$ cat config.mk
export PLATFORM = ihp-sg13g2
export DESIGN_NAME = ddr3_rd_capture
export DESIGN_NICKNAME = d
export VERILOG_FILES = /design/src/rtl/ddr3_rd_capture.sv
export SDC_FILE = /design/constraint.sdc
export NUM_CORES = 1
export LEC_CHECK = 0
export BUFFER_PORTS_ARGS = -buffer_cell sg13g2_buf_2
export CAP_MARGIN = 0
export CORE_MARGIN = 20
export CORE_UTILIZATION = 65
export DETAILED_ROUTE_END_ITERATION = 8
export PLACE_DENSITY = 0.88
export SYNTH_ARGS = -nofsm -noshare
export SYNTH_HDL_FRONTEND = slang
export SYNTH_SLANG_ARGS = --single-unit
$ cat constraint.sdc
create_clock -name PCLK -period 2.5 [get_ports PCLK]
set_clock_uncertainty 0.2 [all_clocks]
set_input_delay 0.125 -clock PCLK [delete_from_list [all_inputs] [get_ports PCLK]]
set_output_delay 0.125 -clock PCLK [all_outputs]
set_load 0.05 [all_outputs]
$ cat src/rtl/ddr3_rd_capture.sv
// ddr3_rd_capture
//   Read-data capture stage behind the per-lane DDR IOBs. Each accepted BL8
//   read command travels through a fixed-latency pipe. Its capture window
//   then collects 4 PCLK cycles x 2 beats into one wide burst word. The
//   word is queued in a small FIFO for the consumer. The DRAM side cannot
//   be stalled, so flow control is done with credits (rd_ready_o).
//
// Parameters
//   WIDTH       DQ lanes
//   RD_LAT      PCLK cycles from accepted rd_cmd_i to first beat pair (>= 2)
//   FIFO_ABITS  log2 of FIFO depth in bursts
//
// Ports
//   PCLK         fabric clock
//   RESET        synchronous, active-high reset
//   lat_trim_i   extra latency 0..7 (only with DDR3_RDCAP_TRIM_EN)
//   rd_cmd_i     one BL8 read issued this cycle
//   rd_ready_o   credit available (FIFO count + in-flight bursts < depth)
//   dq_q0_i      even beat per lane
//   dq_q1_i      odd beat per lane
//   m_valid_o    burst word available
//   m_ready_i    consumer accepts word when m_valid_o && m_ready_i
//   m_data_o     burst word, beat b at [b*WIDTH +: WIDTH]
//   busy_o       a burst is in the latency pipe or capture window
//   overflow_o   sticky: a burst was dropped on a full FIFO
//   proto_err_o  sticky: rd_cmd_i arrived less than 4 cycles after the last one
//
// Configuration macro
//   DDR3_RDCAP_TRIM_EN  adds lat_trim_i; latency = RD_LAT + trim. The trim
//                       value is captured only while idle.

module ddr3_rd_capture #(
    parameter int WIDTH      = 16,
    parameter int RD_LAT     = 8,
    parameter int FIFO_ABITS = 2
) (
    input  logic                 PCLK,
    input  logic                 RESET,
`ifdef DDR3_RDCAP_TRIM_EN
    input  logic [2:0]           lat_trim_i,
`endif
    input  logic                 rd_cmd_i,
    output logic                 rd_ready_o,
    input  logic [WIDTH-1:0]     dq_q0_i,
    input  logic [WIDTH-1:0]     dq_q1_i,
    output logic                 m_valid_o,
    input  logic                 m_ready_i,
    output logic [8*WIDTH-1:0]   m_data_o,
    output logic                 busy_o,
    output logic                 overflow_o,
    output logic                 proto_err_o
);

    localparam int DEPTH = 1 << FIFO_ABITS;
`ifdef DDR3_RDCAP_TRIM_EN
    localparam int PIPE_LEN = RD_LAT + 7;
`else
    localparam int PIPE_LEN = RD_LAT;
`endif
    localparam logic [FIFO_ABITS:0] DEPTH_C = (FIFO_ABITS+1)'(DEPTH);

    logic [PIPE_LEN-1:0]   pipe_q, pipe_d;
    logic [1:0]            gap_q, gap_d;
    logic                  win_q, win_d;
    logic [1:0]            beat_q, beat_d;
    logic                  wr_pend_q, wr_pend_d;
    logic [8*WIDTH-1:0]    asm_q, asm_d;
    logic [8*WIDTH-1:0]    mem_q [DEPTH];
    logic [8*WIDTH-1:0]    mem_d [DEPTH];
    logic [FIFO_ABITS-1:0] wptr_q, wptr_d, rptr_q, rptr_d;
    logic [FIFO_ABITS:0]   count_q, count_d;
    logic [7:0]            infl_q, infl_d;
    logic                  ready_q, ready_d;
    logic                  ovf_q, ovf_d;
    logic                  perr_q, perr_d;
`ifdef DDR3_RDCAP_TRIM_EN
    logic [2:0]            trim_q, trim_d;
`endif

    logic       accept, start, cap_en, pop, push, drop;
    logic [1:0] cap_idx;
    logic [8:0] credit_sum;

    assign busy_o      = (|pipe_q) || win_q;
    assign m_valid_o   = (count_q != '0);
    assign m_data_o    = mem_q[rptr_q];
    assign rd_ready_o  = ready_q;
    assign overflow_o  = ovf_q;
    assign proto_err_o = perr_q;

    always_comb begin
        pipe_d    = pipe_q >> 1;
        gap_d     = gap_q;
        win_d     = win_q;
        beat_d    = beat_q;
        asm_d     = asm_q;
        mem_d     = mem_q;
        wptr_d    = wptr_q;
        rptr_d    = rptr_q;
        count_d   = count_q;
        infl_d    = infl_q;
        ovf_d     = ovf_q;
        perr_d    = perr_q;
`ifdef DDR3_RDCAP_TRIM_EN
        trim_d    = busy_o ? trim_q : lat_trim_i;
`endif

        // spacing down-counter: zero means a new command may be accepted
        accept = rd_cmd_i && (gap_q == 2'd0);
        if (accept)
            gap_d = 2'd3;
        else if (gap_q != 2'd0)
            gap_d = gap_q - 2'd1;
        if (rd_cmd_i && !accept)
            perr_d = 1'b1;

        // commands enter the pipe at the tap matching their latency and
        // shift toward bit 0, which marks the first capture cycle
`ifdef DDR3_RDCAP_TRIM_EN
        for (int i = 0; i < 8; i++) begin
            if (accept && (trim_q == 3'(i)))
                pipe_d[RD_LAT-1+i] = 1'b1;
        end
`else
        if (accept)
            pipe_d[RD_LAT-1] = 1'b1;
`endif

        start   = pipe_q[0];
        cap_en  = start || win_q;
        cap_idx = start ? 2'd0 : beat_q;
        for (int k = 0; k < 4; k++) begin
            if (cap_en && (cap_idx == 2'(k))) begin
                asm_d[(2*k)*WIDTH   +: WIDTH] = dq_q0_i;
                asm_d[(2*k+1)*WIDTH +: WIDTH] = dq_q1_i;
            end
        end

        // command spacing guarantees a new window never starts while one is open
        if (start) begin
            win_d  = 1'b1;
            beat_d = 2'd1;
        end else if (win_q) begin
            if (beat_q == 2'd3) begin
                win_d  = 1'b0;
                beat_d = 2'd0;
            end else begin
                beat_d = beat_q + 2'd1;
            end
        end
        wr_pend_d = win_q && (beat_q == 2'd3);

        // a pop on the same edge frees the slot for an otherwise-full write
        pop  = (count_q != '0) && m_ready_i;
        push = wr_pend_q && ((count_q != DEPTH_C) || pop);
        drop = wr_pend_q && (count_q == DEPTH_C) && !pop;

        if (push) begin
            mem_d[wptr_q] = asm_q;
            wptr_d        = wptr_q + 1'b1;
        end
        if (pop)
            rptr_d = rptr_q + 1'b1;
        case ({push, pop})
            2'b10:   count_d = count_q + 1'b1;
            2'b01:   count_d = count_q - 1'b1;
            default: count_d = count_q;
        endcase
        if (drop)
            ovf_d = 1'b1;

        infl_d     = infl_q + {7'd0, accept} - {7'd0, wr_pend_q};
        credit_sum = 9'(count_d) + 9'(infl_d);
        ready_d    = credit_sum < 9'(DEPTH);
    end

    always_ff @(posedge PCLK) begin
        if (RESET) begin
            pipe_q    <= '0;
            gap_q     <= '0;
            win_q     <= 1'b0;
            beat_q    <= '0;
            wr_pend_q <= 1'b0;
            asm_q     <= '0;
            for (int i = 0; i < DEPTH; i++)
                mem_q[i] <= '0;
            wptr_q    <= '0;
            rptr_q    <= '0;
            count_q   <= '0;
            infl_q    <= '0;
            ready_q   <= 1'b0;
            ovf_q     <= 1'b0;
            perr_q    <= 1'b0;
`ifdef DDR3_RDCAP_TRIM_EN
            trim_q    <= '0;
`endif
        end else begin
            pipe_q    <= pipe_d;
            gap_q     <= gap_d;
            win_q     <= win_d;
            beat_q    <= beat_d;
            wr_pend_q <= wr_pend_d;
            asm_q     <= asm_d;
            mem_q     <= mem_d;
            wptr_q    <= wptr_d;
            rptr_q    <= rptr_d;
            count_q   <= count_d;
            infl_q    <= infl_d;
            ready_q   <= ready_d;
            ovf_q     <= ovf_d;
            perr_q    <= perr_d;
`ifdef DDR3_RDCAP_TRIM_EN
            trim_q    <= trim_d;
`endif
        end
    end

endmodule

==> flow_summary.json <==
{
  "cellPowerDensity_nw_per_um2": 357,
  "grt_pass1_wl_mm": 204,
  "synthDistinctLibCells": 35,
  "place_inst": 4125,
  "chipWidth_um": 341,
  "synth_top_area_cell": "dfrbpq_1",
  "holdPathStages": 1,
  "cts_tree": "done",
  "synth_top_area_share_pct": 55.8,
  "drc": 0,
  "drv_fanout": 1,
  "synth-seq-cells": 672,
  "cts_buffers": 101,
  "clockBufferDepth": 3,
  "gr-total-overflow": 0,
  "diodes": 0,
  "postRouteAntennaNets": 0,
  "hold_ws_ps": 81.3,
  "synth_warnings": 1,
  "crit_top_cell": "buf_2",
  "postCtsHoldBufs": 35,
  "maxCapViolations": 0,
  "dieArea_um2": 116000,
  "max_slew_margin_pct": 63.5,
  "fmax_mhz": 477,
  "cts_setup_buffers": 0,
  "status": "finished with violations",
  "cts_sinks": 672,
  "ys.flop_type": "dfrbpq_1",
  "hold_viol": 0,
  "start_util_pct": 66.5,
  "clk_latency_ps": 350,
  "netlist_instances": 3293,
  "tns_ps": 0,
  "grt_pass1_vias": 26461,
  "htreeDepth": 4,
  "layout-drive-gt1-share_pct": 8.10,
  "synth.area.top_cells": "dfrbpq_1 (56%), nand2_1 (16%), a21oi_1 (10%), mux4_1 (8.3%), buf_1 (2.9%)",
  "crit_slowest_cell": "dfrbpq_1",
  "slowest_delay_ps": 370,
  "core_um2": 88700,
  "postSynthAreaPerCell_um2": 17.9,
  "synth.most_common_cell": "nand2_1",
  "r2r.worst_path.cells": 8,
  "crit_type": "flop to output port",
  "via_per_inst": 6.37,
  "grt_use_total_pct": 15.1,
  "ys_seq_area_share_pct": 55.8,
  "vias": 27211,
  "setup_viol": 0,
  "nWellTaps": 0,
  "io_buffers": 168,
  "slew_violations": 0,
  "drtIter0Drc": 2199,
  "die_h_um": 341,
  "p_total_mw": 24.9,
  "crit_arrival_ps": 1770,
  "clkSlewWorstSetupHoldPaths_ps": 20,
  "hpwl_mm": 92.7,
  "gp_congestion": 0.495,
  "rsz0062_at_grt": "no",
  "fin_nets": 4299,
  "hold_path_class": "flop to flop",
  "ys_top_cells_by_count": "nand2_1 (1293), dfrbpq_1 (672), a21oi_1 (652), buf_1 (233), mux4_1 (128)",
  "tightest_slew_ps": 914,
  "critPathRequiredTime_ps": 2170,
  "period_share_pct": 83.9,
  "syn_area_um2": 59000,
  "grt_antenna_before_repair": 0,
  "routedWlPerCell_um": 31.9,
  "r2r_slack_ps": 420,
  "final-instance-count-excl-fill": 4273,
  "first_pass_iters": 5,
  "io_pins": 169,
  "fp-row-count": 78,
  "start_kind": "flop",
  "worst-path-max-fanout": 8,
  "syn_to_final_growth_pct": 18.2,
  "cts-root-buf": "buf_16",
  "cts_resized": 0,
  "ir_drop_uv": 8860,
  "path_cells": "buf_2, buf_1, mux4_1, buf_2",
  "grt_max_degree": 17,
  "endpoint_kind": "output port",
  "min_period_ps": 2100,
  "violations": "max-fanout violations",
  "leakagePower_nw": 1680,
  "totalWireLength_mm": 136
}
metal layers:
layer	wire length [µm]	up-vias	GRT usage (%)	share of wire (%)
Metal2	66900	12789	38.5	49
Metal4	15100	41	2.58	11
Metal5	504	-	0.0613	0.37
Metal1	-	12792	-	-
Metal3	53900	1589	21.2	40
layout make-up:
cell class	count	area, µm²
Timing Repair Buffer	601	5240
Multi-Input combinational cell	2202	21500
Sequential cell	672	32900
Fill cell	3124	19000
Clock buffer	113	5130
Tie cell	672	4880
Inverter	13	70.8
where the power goes:
part	internal [mW]	switching, mW	total, mW
combinational	0.0884	0.347	0.436
clock	6.56	3.34	9.89
sequential	14.6	0.00802	14.6
total	21.2	3.69	24.9
final timing paths:
path / startpoint / end
min reg2reg: pipe_q[4] / pipe_q[3]
min: pipe_q[4] / pipe_q[3]
max reg2reg: count_q[0] / mem_q[104]
max: rptr_q[0] / m_data_o[20]
state kept, by name, indices dropped and copies added (netlist names):
name         flops
overflow_o       1
rptr_q           2
rd_ready_o       1
mem_q          512
asm_q          128
wptr_q           2
gap_q            2
infl_q           8
win_q            1
proto_err_o      1
pipe_q           8
wr_pend_q        1
beat_q           2
count_q          3
placed cells by master (no fill, tap or decap):
cell              n
nor4_1            1
a21o_1            2
and3_1            1
a221oi_1          1
nand2_2           3
nor2b_2           1
buf_2           203
nor3_2            3
buf_4            11
nor2_2            3
nor3_1           10
inv_1            13
mux2_2            1
mux2_1            1
dfrbpq_1        672
and2_1            3
nand3b_1          4
buf_16          113
dlygate4sd3_1    35
or2_1             4
xor2_1            6
nand2_1        1293
xnor2_1          10
buf_1           345
tiehi           672
nand2b_1          3
nor4_2            1
nor2b_1           9
nand3_1          10
nand4_1           2
a22oi_1           5
a21oi_1         652
nor2_1           34
mux4_1          128
buf_8             7
o21ai_1          11
stage by stage:
| stage | area [µm²] | worst slack [ps] | utilization (%) |
|---|---|---|---|
| final | 69700 | 404 | 78.6 |
| after global routing | 69700 | 265 | 78.6 |
| after CTS | 69700 | 309 | 78.6 |
| after detailed placement | 64000 | 485 | 72.2 |
| after global placement | 64000 | 561 | 72.2 |
| after floorplan | 63900 | 1070 | - |
worst max-delay path: cells and delay by family, from the launching register on:
kind | cells | cell delay [ps]
buffers and inverters | 3 | 720
flip-flops | 1 | 370
multiplexers | 1 | 340
cell families (layout without fill, tap and decap cells):
family / Yosys count / in the layout / synth area share, %
flip-flops: 672 / 672 / 55.8
buffers and inverters: 418 / 727 / 7.77
AND/OR/NAND/NOR: 1385 / 1385 / 17.3
AO/OA/AOI/OAI: 671 / 671 / 10.4
XOR/XNOR: 16 / 16 / 0.394
multiplexers: 130 / 130 / 8.33
other: 1 / 672 / 0.0123
(Power assumes the default switching activity.)
